===== src/rtl/seq_trunc_mult.sv =====
// Iterative radix-2 shift-add unsigned multiplier returning the top
// RESULT_BIT_WIDTH bits of the product, with truncate or round-half-up
// (saturating) modes and an inexact flag, behind valid/ready handshakes.
module seq_trunc_mult #(
  parameter int BIT_WIDTH        = 6,
  parameter int RESULT_BIT_WIDTH = 8
) (
  input  logic                       clk,
  input  logic                       reset,
  input  logic                       in_valid,
  output logic                       in_ready,
  input  logic [BIT_WIDTH-1:0]       op_x,
  input  logic [BIT_WIDTH-1:0]       op_y,
  input  logic                       round_mode,
  output logic                       out_valid,
  input  logic                       out_ready,
  output logic [RESULT_BIT_WIDTH-1:0] result,
  output logic                       inexact,
  output logic [2*BIT_WIDTH-1:0]     product_full
);

  localparam int W  = BIT_WIDTH;
  localparam int RW = RESULT_BIT_WIDTH;
  localparam int S  = 2 * W - RW;
  localparam int CW = $clog2(W);

  localparam logic [1:0] IDLE  = 2'd0;
  localparam logic [1:0] MUL   = 2'd1;
  localparam logic [1:0] ROUND = 2'd2;
  localparam logic [1:0] DONE  = 2'd3;

  logic [1:0]     state;
  logic [2*W-1:0] mcand;
  logic [W-1:0]   mplier;
  logic           mode;
  logic [2*W-1:0] acc;
  logic [CW-1:0]  cnt;

  logic [RW-1:0]  round_res;
  logic           round_inx;

  assign in_ready  = (state == IDLE);
  assign out_valid = (state == DONE);

  generate
    if (S > 0) begin : g_round
      // Adding 2^(S-1) to P carries into bit S exactly when P[S-1] is set,
      // so the rounded top field is P[2W-1:S] + P[S-1]; its carry-out is T[2W].
      logic [RW:0] t_hi;
      assign t_hi      = {1'b0, acc[2*W-1:S]} + (RW+1)'(acc[S-1]);
      assign round_inx = |acc[S-1:0];
      assign round_res = !mode ? acc[2*W-1:S] : (t_hi[RW] ? '1 : t_hi[RW-1:0]);
    end else begin : g_exact
      assign round_inx = 1'b0;
      assign round_res = acc;
    end
  endgenerate

  // Control FSM, shift-add datapath and registered result outputs.
  always_ff @(posedge clk or negedge reset) begin
    if (!reset) begin
      state        <= IDLE;
      mcand        <= '0;
      mplier       <= '0;
      mode         <= 1'b0;
      acc          <= '0;
      cnt          <= '0;
      result       <= '0;
      inexact      <= 1'b0;
      product_full <= '0;
    end else begin
      case (state)
        IDLE: begin
          if (in_valid) begin
            mcand  <= {{W{1'b0}}, op_x};
            mplier <= op_y;
            mode   <= round_mode;
            acc    <= '0;
            cnt    <= '0;
            state  <= MUL;
          end
        end
        MUL: begin
          // Multiplicand pre-shifted by i and multiplier shifted right,
          // so iteration i adds op_x<<i when op_y[i] is set.
          if (mplier[0]) acc <= acc + mcand;
          mcand  <= mcand << 1;
          mplier <= mplier >> 1;
          cnt    <= cnt + 1'b1;
          if (cnt == CW'(W - 1)) state <= ROUND;
        end
        ROUND: begin
          result       <= round_res;
          inexact      <= round_inx;
          product_full <= acc;
          state        <= DONE;
        end
        DONE: begin
          if (out_ready) state <= IDLE;
        end
        default: state <= IDLE;
      endcase
    end
  end

endmodule


===== config.mk =====
export PLATFORM = ihp-sg13g2
export DESIGN_NAME = seq_trunc_mult
export DESIGN_NICKNAME = d
export VERILOG_FILES = /design/src/rtl/seq_trunc_mult.sv
export SDC_FILE = /design/constraint.sdc
export NUM_CORES = 1
export LEC_CHECK = 0
export BUFFER_PORTS_ARGS = -buffer_cell sg13g2_buf_2
export CORE_UTILIZATION = 42
export DETAILED_ROUTE_END_ITERATION = 8
export PLACE_DENSITY = 0.65
export SETUP_SLACK_MARGIN = 0.02
export SYNTH_ARGS = -nofsm -noshare
export SYNTH_HDL_FRONTEND = slang
export SYNTH_SLANG_ARGS = --single-unit

===== constraint.sdc =====
create_clock -name clk -period 4.3 [get_ports clk]
set_clock_uncertainty 0.05 [all_clocks]
set_input_delay 0.86 -clock clk [delete_from_list [all_inputs] [get_ports clk]]
set_output_delay 0.86 -clock clk [all_outputs]
set_load 0.01 [all_outputs]

-- Word level (Yosys, flattened, before mapping)
Index checks and enable logic that the tools add are counted.
- bits in registers: 57
- bits of input ports: 17
- add/subtract/negate cells: 3
- eq/ne operators: 8
- muxes and demuxes: 15
- reduce and logical (&&, ||, !) cells: 7
- operators with widths (operator ; number):
    one-hot mux 12 bit (2 select lines) ; 2
    two-way mux 12 bit ; 3
    two-way mux 8 bit ; 2
    adder 12 bit ; 1
    one-hot mux 6 bit (2 select lines) ; 1
    adder 8 x 1 -> 9 bit ; 1
    one-hot mux 2 bit (4 select lines) ; 1
    two-way mux 2 bit ; 3
    two-way mux 6 bit ; 1
    inequality test 2 bit (second input constant) ; 3
    one-hot mux 3 bit (2 select lines) ; 1
    AND reduction 3 bit ; 2
    equality test 2 bit (second input constant) ; 2
    AND reduction 2 bit ; 2
    OR reduction 4 bit ; 1
    adder 3 x 1 -> 3 bit (second input constant) ; 1
    equality test 3 bit (second input constant) ; 1
    two-way mux 3 bit ; 1
    equality test 2 x 1 -> 1 bit (second input constant) ; 1
    logical NOT 2 bit ; 1
    inequality test 2 x 1 -> 1 bit (second input constant) ; 1
    nonzero test 2 bit ; 1

-- Longest topological paths before layout
Gate-level depths: netlist of run 1.
- depth in word-level cells: 3
- mapped depth: 10
- depth with buffers taken out: 10

-- Least setup slack after synthesis of run 1
No wires, ideal clock.
- path kind: reg2reg
- start point: register mcand[0]
- end point: register acc[10]
- data arrival time: 1.482 ns
- required time: 4.128 ns
- path slack: 2.646 ns
- cell stages (with the launch flop): 11
- buffers on the path: 0
- period minus slack after synthesis: 1.654 ns
- cells stage by stage: dfrbpq_1 a21o_1 a221oi_1 o21ai_1 a221oi_1 nor4_1 nor3_2 a21oi_1 xor2_1 o21ai_1 nor2b_1
- word-level cells in the longest chain between the ends: 3
- RTL lines (element ; RTL line ; text):
    start: declaration ; 33 ; logic [2*W-1:0] mcand;
    start signal: assignment ; 75 ; mcand <= {{W{1'b0}}, op_x};
    start signal: assignment ; 87 ; mcand <= mcand << 1;
    adder 12 bit ; 86 ; if (mplier[0]) acc <= acc + mcand;
    two-way mux 12 bit ; 86 ;
    one-hot mux 12 bit (2 select lines) ; 72 ; case (state)
    end signal: assignment ; 86 ;
    end: declaration ; 36 ; logic [2*W-1:0] acc;
No other way between the ends. The select of a mux whose other input is x is not followed.
A chain may end at the register's enable or synchronous reset.

-- Final worst setup path of run 1
- start point: register mcand[0]
- end point: register acc[11]
Same word-level chain as after synthesis.

==> results by stage, run 1 <==
Status:
- The run finished, with violations left.
- The final reports fail on max-fanout violations.

Cells and area:
- The antenna cell count is 0.
- The area growth from synthesis to layout is 16.2%.
- Of the cells placed in the final design, the portion with a size suffix greater than 1 is 0.146.
- Once layout is done, the placed cells without fillers occupy 0.00614 mm^2.
- The net count reported at finish is a little over 400.
- The non-filler instance count after layout is 403.

Yosys:
- In this run the cell area of the synthesized design comes to between 0.005 and 0.006 mm^2.
- The area share of and/or/nand/nor cells after synthesis is 0.176.
- The portion of synthesized area spent on multiplexers is 0.0275.
- The fraction of synthesized cell area in xor and xnor cells is 0.0330.
- For this run, the register share of the synthesized area comes to 0.528.
- The synthesized design contains between 50 and 60 register bits.
- The number of nets handed over by synthesis was 347.
- The area fraction in compound gates after synthesis came to 0.182.
- By area, the combinational part of the netlist is dominated by compound AO/OA/AOI/OAI gates.
- In the synthesized netlist the dominant register cell turns out to be sg13g2_dfrbpq_1.
- The cell count after synthesis came out at 330.
- The count of warnings emitted by yosys is 1.
- The mean area per synthesized cell is 16.0 um^2.
- The number of distinct library cell variants in the gate-level netlist after synthesis is 27.

Pwr:
- The part of the power in combinational logic is 0.269.
- The leakage power total is between 0.4 and 0.5 uW.
- Cell internal power was estimated by the tool at approximately 1600 uW.
- For this design the ratio of total power to cell area is 355 mW/mm^2.
- The proportion of power drawn by the clock network is 0.202.
- Of the total power, the share spent switching nets is 0.280.
- The worst vdd rail ir drop is around 3.9 mV.
- The fraction of power consumed by sequential logic is 0.529.
- The post-layout total power is 2180 uW.
- The switching power summed over all nets is between 600 and 700 uW.

Clocking:
- Counting the buffers created by CTS gives 17.
- The quantity of gates resized following cts is 0.
- The tree built by TritonCTS fans out to 57 sinks.
- The clock insertion delay at the later pin of the skew report is between 0.3 and 0.4 ns.
- The number of levels in the clock H-tree is 4.
- For this design, the CTS-stage hold fixing added 0 buffers.
- Counting along the longest clock path gives a buffer depth of 2.
- After clock tree synthesis, the clock-pin slew on the worst setup and hold paths is ~0.030 ns.
- TritonCTS built the clock tree.
- Buffers added to address setup during post-CTS repair amount to 0.
- Clock tree synthesis selected as its root buffer the cell sg13g2_buf_4.

STA:
- Adding up every negative setup slack in the final design gives 0 ns.
- At the pin with the least slew margin, the transition time is around 0.27 ns.
- In this run the tightest slew margin relative to its limit is 0.894.
- The final critical-path required period is ~1.9 ns.
- The number of hold-slack violations in the final timing report is 0.
- The max-fanout violation count is 1.
- The part of the cycle the worst path needs is 0.441.
- The maximum operating frequency is 527 MHz.
- Setup repair after global routing left no endpoint under its margin.
- The number of endpoints failing setup at the final stage is 0.
- The final-report max-slew violation count is 0.

Route:
- The total DRC errors in the routed layout is 0.
- The detailed-route wire length is 8920 um.
- After detailed routing, the average wire length per cell comes to between 20 and 25 um.
- Using the TritonRoute via totals, the vias-per-cell ratio works out to just under 6.
- The detailed router placed between 2000 and 2500 vias in this run.
- The number of nets still failing antenna checks after routing is 0.
- The pre-antenna-repair detailed-routing pass consisted of 4 iterations.
- The iteration-0 DRC count of the detailed router is around 160.

Global routing:
- The number of global-route vias before repair came to 2431.
- The global route total overflow is 0.
- The first global-routing pass estimated ~14000 um of wire.
- Entering global routing, the biggest net connects 17 pins.
- Across every metal layer, demand over resource in global routing totals 0.0600.
- The initial antenna violation count came to 0.

Min path:
- The worst hold path was traced through 2 stages.
- The tightest min-delay check is of the flip-flop to flip-flop type.

Placement:
- Routability-driven placement finished with a final weighted congestion of between 0.4 and 0.5.
- Input and output buffers added on the ports amount to 39.
- The HPWL after detailed placement is 6740 um.
- The area after detailed placement is between 0.005 and 0.006 mm^2.
- In this run, placement finished with an instance count of 379.

Worst setup path:
- The data arrival time of the worst path is around 2.1 ns.
- STA puts the critical path data required time at approximately 4.5 ns.
- The worst setup path is launched from a flip-flop.
- Of all nets on the critical path, the largest fanout is 8.
- The critical path class is flip-flop to flip-flop.
- STA classifies the critical path endpoint as a flip-flop.
- The depth of the worst register-to-register path is 10.

Floorplan:
- The initial standard-cell utilization of the core is 0.431.
- The full die area is roughly 0.022 mm^2.
- The core region is between 0.01 and 0.015 mm^2.
- The width of the die is around 150 um.
- The number of rows created at floorplan is 29.
- The total number of tap cells is 0.
- 40 I/O pins were placed.
- The floorplan step set the die height to about 150 um.

Run:
- Across the run, the number of max-cap violations was 0.
[cells in the mapped netlist, types with 3 or more instances]
library cell | number | area [um^2]
sg13g2_nor4_1 | 3 | 32.7
sg13g2_xnor2_1 | 7 | 102
sg13g2_nand2_1 | 44 | 319
sg13g2_dfrbpq_1 | 57 | 2790
sg13g2_nor2_1 | 15 | 109
sg13g2_inv_1 | 31 | 169
sg13g2_o21ai_1 | 48 | 435
sg13g2_nand2b_1 | 5 | 45.4
sg13g2_buf_1 | 15 | 109
sg13g2_nand4_1 | 3 | 32.7
sg13g2_a221oi_1 | 4 | 58.1
sg13g2_nand3b_1 | 4 | 50.8
sg13g2_nor2b_1 | 12 | 109
sg13g2_a21o_1 | 5 | 63.5
sg13g2_a21oi_1 | 22 | 200
sg13g2_mux2_1 | 8 | 145
sg13g2_a22oi_1 | 19 | 206
sg13g2_and2_1 | 9 | 81.6
sg13g2_or2_1 | 3 | 27.2
sg13g2_xor2_1 | 5 | 72.6
[cells by family after synthesis]
| logic type | count (synthesis) |
|---|---|
| AO/OA/AOI/OAI | 98 |
| XOR/XNOR | 12 |
| buffers and inverters | 46 |
| flip-flops | 57 |
| multiplexers | 8 |
| AND/OR/NAND/NOR | 109 |
[metal layers]
metal,up-vias,global-route usage,wire [um]
Metal1,1319,-,-
Metal2,1053,0.140,4470
Metal3,24,0.104,4340
Metal4,2,0,92
Metal5,-,0,15
[worst paths after layout]
path                                  from               to  slack [ns]
setup reg to reg                  mcand[0]          acc[11]        2.40
setup / recovery                  mcand[0]          acc[11]        2.40
max in group asynchronous            reset         mcand[8]        2.98
hold reg to reg            product_full[0]  product_full[0]        0.23
min in group asynchronous            reset        result[1]        0.72
hold / removal             product_full[0]  product_full[0]        0.23
[cells in the final DEF (no fill, tap or decap), types with 3 or more instances in the layout]
master / n
sg13g2_a22oi_1: 19
sg13g2_nand2b_1: 5
sg13g2_nand2_1: 44
sg13g2_xor2_1: 5
sg13g2_nor2b_1: 12
sg13g2_buf_8: 16
sg13g2_o21ai_1: 48
sg13g2_inv_1: 38
sg13g2_nor2_1: 15
sg13g2_and2_1: 9
sg13g2_nand3b_1: 4
sg13g2_a21oi_1: 22
sg13g2_xnor2_1: 7
sg13g2_or2_1: 3
sg13g2_buf_1: 25
sg13g2_buf_2: 39
sg13g2_mux2_1: 8
sg13g2_a21o_1: 5
sg13g2_nand4_1: 3
sg13g2_a221oi_1: 4
sg13g2_nor4_1: 3
sg13g2_dfrbpq_1: 57
[sequential cells by signal, summed over array words and instances, names as in the netlist]
| signal | flops |
|---|---|
| mplier | 6 |
| mode | 1 |
| state | 2 |
| product_full | 12 |
| inexact | 1 |
| acc | 12 |
| result | 8 |
| cnt | 3 |
| mcand | 12 |
[metrics by stage]
| stage | utilization | hold WS, ns | setup slack (ns) |
|---|---|---|---|
| floorplan | - | 0.213 | 2.65 |
| global placement | 0.466 | 0.224 | 2.50 |
| detailed placement | 0.466 | 0.226 | 2.44 |
| CTS | 0.501 | 0.234 | 2.44 |
| global route | 0.501 | 0.245 | 2.21 |
| finish | 0.501 | 0.231 | 2.40 |
[critical path, stage by stage (launching register included)]
cell,delay (ns)
sg13g2_dfrbpq_1,0.25
sg13g2_a21o_1,0.15
sg13g2_a221oi_1,0.20
sg13g2_o21ai_1,0.20
sg13g2_a221oi_1,0.25
sg13g2_nor4_1,0.11
sg13g2_nor3_2,0.15
sg13g2_a221oi_1,0.08
sg13g2_o21ai_1,0.15
sg13g2_a21o_1,0.14
sg13g2_nand3_1,0.06
[area by class of cell]
class | count | area, um^2
clock buffer | 17 | 392
clock inverter | 7 | 38.1
fill | 713 | 6120
inverter | 31 | 169
multi-input combinational | 227 | 2220
sequential | 57 | 2790
timing repair buffer | 64 | 535
[power groups by stage]
stage,combinational (uW),clock (uW),sequential [uW]
final,587,440,1150
after global routing,667,475,1180
after CTS,593,451,1160
after detailed placement,591,0,1160
after global placement,579,0,1150
after floorplan,403,0,1140
Note: power is estimated with default switching activity, not from simulation.
==> run 2, diff against run 1 <==
--- a/config.mk
+++ b/config.mk
@@ -8,7 +8,7 @@
 export BUFFER_PORTS_ARGS = -buffer_cell sg13g2_buf_2
 export CORE_UTILIZATION = 42
 export DETAILED_ROUTE_END_ITERATION = 8
-export PLACE_DENSITY = 0.65
+export PLACE_DENSITY = 0.68
 export SETUP_SLACK_MARGIN = 0.02
 export SYNTH_ARGS = -nofsm -noshare
 export SYNTH_HDL_FRONTEND = slang
==> constraint.sdc (replaced) <==
create_clock -name clk -period 1.5 [get_ports clk]
set_clock_uncertainty 0.05 [all_clocks]
set_input_delay 0.3 -clock clk [delete_from_list [all_inputs] [get_ports clk]]
set_output_delay 0.3 -clock clk [all_outputs]
set_load 0.01 [all_outputs]
==> run 2 against run 1 <==
Effect of this change:
- the flow finishes with violations (max-fanout violations, negative setup slack)
- fmax is 8.1% higher
- register-to-register slack worse by 2.7 ns
- final cell count is 9.7% higher
==> results by stage, run 2 (synthesized netlist as in run 1, its figures left out) <==
Global routing:
- The initial antenna violation count is 0 (unchanged).
- The first-pass GRT wire length was 15500 um (+7.2%).
- The largest net degree at the start of global routing came to 17 (unchanged).
- The number of global-route vias before repair is 2545 (+4.7%).
- The global route total overflow is 0 (unchanged).
- The global-route usage over all layers is 0.0636 (+0.00361).

Pwr:
- The post-layout total power is 6450 uW (+200%).
- The fraction of power consumed by sequential logic is 0.503 (-0.026).
- The worst vdd rail ir drop is 25.7 mV (+560%).
- The switching share of power was 0.283 (+0.00242).
- The total power density per cell area is 995 mW/mm^2 (+180%).
- The internal power component is 4630 uW (+190%).
- The part of the power in combinational logic is 0.302 (+0.033).
- The switching power summed over all nets is 1820 uW (+200%).
- The leakage power total is 0.396 uW (-4.4%).
- The proportion of power drawn by the clock network is 0.195 (-0.007).

Route:
- The ratio of routed vias to standard cells is 5.70 (-4.2%).
- The detailed-route wire length is 9440 um (+5.8%).
- The iteration-0 DRC count of the detailed router is 120 (-25%).
- The number of nets still failing antenna checks after routing is 0 (unchanged).
- The wire length on Metal2 was 4910 um (+9.7%).
- The total DRC errors in the routed layout is 0 (unchanged).
- The total number of vias was 2519 (+5.0%).
- The amount of wire on Metal3 after detailed routing is 4400 um (+1.3%).
- The Metal4 routed wirelength was 128 um (+39%).
- The average routed wire per standard cell is 21.3 um (-3.6%).
- The top layer used by detailed routing is Metal4.
- The length of the first detailed-routing pass in iterations is 4 (unchanged).

Cells and area:
- The antenna cell count was 0 (unchanged).
- The net count reported at finish is 454 (+9.4%).
- The fraction of final layout cells sized beyond drive strength 1 came to 0.179 (+0.0323).
- In the final layout, the registers with the most flip-flops are acc: 12 flops, mcand: 12 flops, product_full: 12 flops.
- The area added between synthesis and finish is 22.8%.
- The non-filler instance count after layout was 442 (+9.7%).
- The final core area utilization is 0.529 (+0.0283).
- Leaving out fill and tap cells, the most frequent cells in the layout are sg13g2_dfrbpq_1 (54), sg13g2_buf_1 (54), sg13g2_buf_2 (49), sg13g2_o21ai_1 (48), sg13g2_nand2_1 (44).

Worst setup path:
- The depth of the worst register-to-register path is 12 (+2).
- The terminus of the critical flop-to-flop path is acc[11].
- The data arrival time of the worst path is 1.92 ns (-0.14 ns).
- The register-to-register setup slack is -0.26 ns (-2.66 ns).
- STA classifies the critical path endpoint as a flip-flop.
- The highest net fanout along the worst path is 3 (-5).
- STA classifies the critical path startpoint as a flip-flop.
- The launching point of the worst reg2reg path is acc[1].
- The worst setup path is of the flip-flop to flip-flop kind.
- The endpoint required time on the critical path is 1.66 ns (-2.80 ns).

Floorplan:
- The total number of tap cells is 0 (unchanged).
- The width of the die is 147 um (unchanged).
- The boundary pin count is 40 (unchanged).
- The number of rows created at floorplan is 29 (unchanged).
- The full die area is 0.0217 mm^2 (unchanged).
- The area of the placeable core is 0.0123 mm^2 (unchanged).
- The die span in y is 147 um (unchanged).
- The initial standard-cell utilization of the core is 0.431 (unchanged).

STA:
- The worst-margin pin slew is 0.270 ns (+0.00366 ns).
- The final-report max-slew violation count is 0 (unchanged).
- The least setup slack across all paths after layout is -0.256 ns (-2.66 ns).
- The final critical-path required period came to 1.76 ns (-0.142 ns).
- The part of the cycle the worst path needs came to 1.17 (+0.729).
- The max-fanout violation count is 1 (unchanged).
- Setup repair after global routing could not meet its margin everywhere.
- The worst slack on hold paths is 0.0652 ns (-0.166 ns).
- The number of hold-slack violations in the final timing report is 0 (unchanged).
- The maximum operating frequency is 570 MHz (+8.1%).
- The number of endpoints failing setup at the final stage is 5 (+5).
- The headroom to the max-slew limit is 0.892 (-0.00146).

Status:
- The final reports fail on max-fanout violations, negative setup slack.
- The run finished, with violations left.

Placement:
- The HPWL after detailed placement came to 7160 um (+6.2%).
- The count of buffers inserted at the top-level ports is 39 (unchanged).
- The routability-driven placement congestion ratio came to 0.493 (+0.43%).
- The worst slack after detailed placement is -0.244 ns (-2.68 ns).
- The number of cells in the design after placement was 409 (+7.9%).

Clocking:
- The number of levels in the clock H-tree is 4 (unchanged).
- TritonCTS built the clock tree.
- The number of hold buffers added after cts is 0 (unchanged).
- The clock transition at the registers of the reported paths is 0.03 ns (about the same).
- The number of buffers created by CTS is 17 (unchanged).
- The clock tree buffer depth is 2 (unchanged).
- The buffer cell driving the clock tree root is sg13g2_buf_4.
- The number of clock sinks is 57 (unchanged).
- The clock insertion delay at the later pin of the skew report is 0.33 ns (about the same).

Min path:
- For hold timing, the worst endpoint is state[1].
- In this run the most critical hold path is launched from out_ready.
- The number of cells on the worst hold path is 2 (unchanged).
- The worst min-delay path class is input port to flip-flop.

Run:
- The number of max-capacitance violations reported is 0 (unchanged).
run 2: cell types whose count changed in the layout (fill, tap and decap cells not counted):
cell             previous run  this run
sg13g2_nor4_2               0         2
sg13g2_dfrbpq_1            57        54
sg13g2_nor2b_1             12        11
sg13g2_and2_2               0         2
sg13g2_buf_1               25        54
sg13g2_dfrbpq_2             0         3
sg13g2_and2_1               9         7
sg13g2_a21oi_1             22        20
sg13g2_a21oi_2              0         2
sg13g2_nor2b_2              0         1
sg13g2_buf_2               39        49
sg13g2_nor4_1               3         1
run 2: worst max path at each step:
stage | from | endpoint | cells after the start
4_1_cts | acc[1] | acc[11] | 12
3_3_place_gp | acc[0] | acc[10] | 10
3_5_place_dp | acc[0] | acc[11] | 11
5_1_grt | acc[0] | acc[11] | 11
2_1_floorplan | mcand[0] | acc[10] | 10
6_report | acc[1] | acc[11] | 12
run 2: power by group through the flow:
stage	sequential, uW	combinational (uW)	clock, uW
2_1_floorplan	3270	1160	0
3_3_place_gp	3250	1830	0
3_5_place_dp	3270	1890	0
4_1_cts	3250	1950	1290
5_1_grt	3310	2210	1370
6_report	3240	1950	1260
run 2: routing by layer:
metal	global-route usage	up-vias
Metal5	0	-
Metal4	0	0
Metal3	0.107	33
Metal2	0.152	1099
Metal1	-	1387
run 2: repair_timing:
| item | in CTS | in global routing |
|---|---|---|
| cloned | 0 | 0 |
| gates resized for setup | 3 | 8 |
| pin swaps | 11 | 13 |
| endpoints found under the setup margin | 5 | 13 |
| setup buffers | 8 | 2 |
run 2: final cells by class:
| cell class | count | area [um^2] |
|---|---|---|
| timing repair buffer | 103 | 836 |
| inverter | 31 | 169 |
| sequential | 57 | 2800 |
| clock buffer | 17 | 392 |
| clock inverter | 7 | 38.1 |
| multi-input combinational | 227 | 2260 |
| fill | 707 | 5770 |
run 2: through the flow:
stage | instance area (um^2) | setup TNS [ns]
floorplan | 5290 | -0.250
global placement | 5950 | -0.374
detailed placement | 5950 | -0.861
CTS | 6460 | -0.881
global route | 6490 | -1.70
finish | 6490 | -0.955
run 2: critical path: stages (launching register included):
cell             delay [ns]
sg13g2_dfrbpq_2        0.19
sg13g2_buf_2           0.08
sg13g2_and3_1          0.13
sg13g2_a221oi_1        0.06
sg13g2_o21ai_1         0.19
sg13g2_a221oi_1        0.13
sg13g2_buf_2           0.12
sg13g2_nor4_2          0.18
sg13g2_nor3_2          0.08
sg13g2_a221oi_1        0.13
sg13g2_or3_1           0.15
sg13g2_nand4_1         0.12
sg13g2_nand3_1         0.05
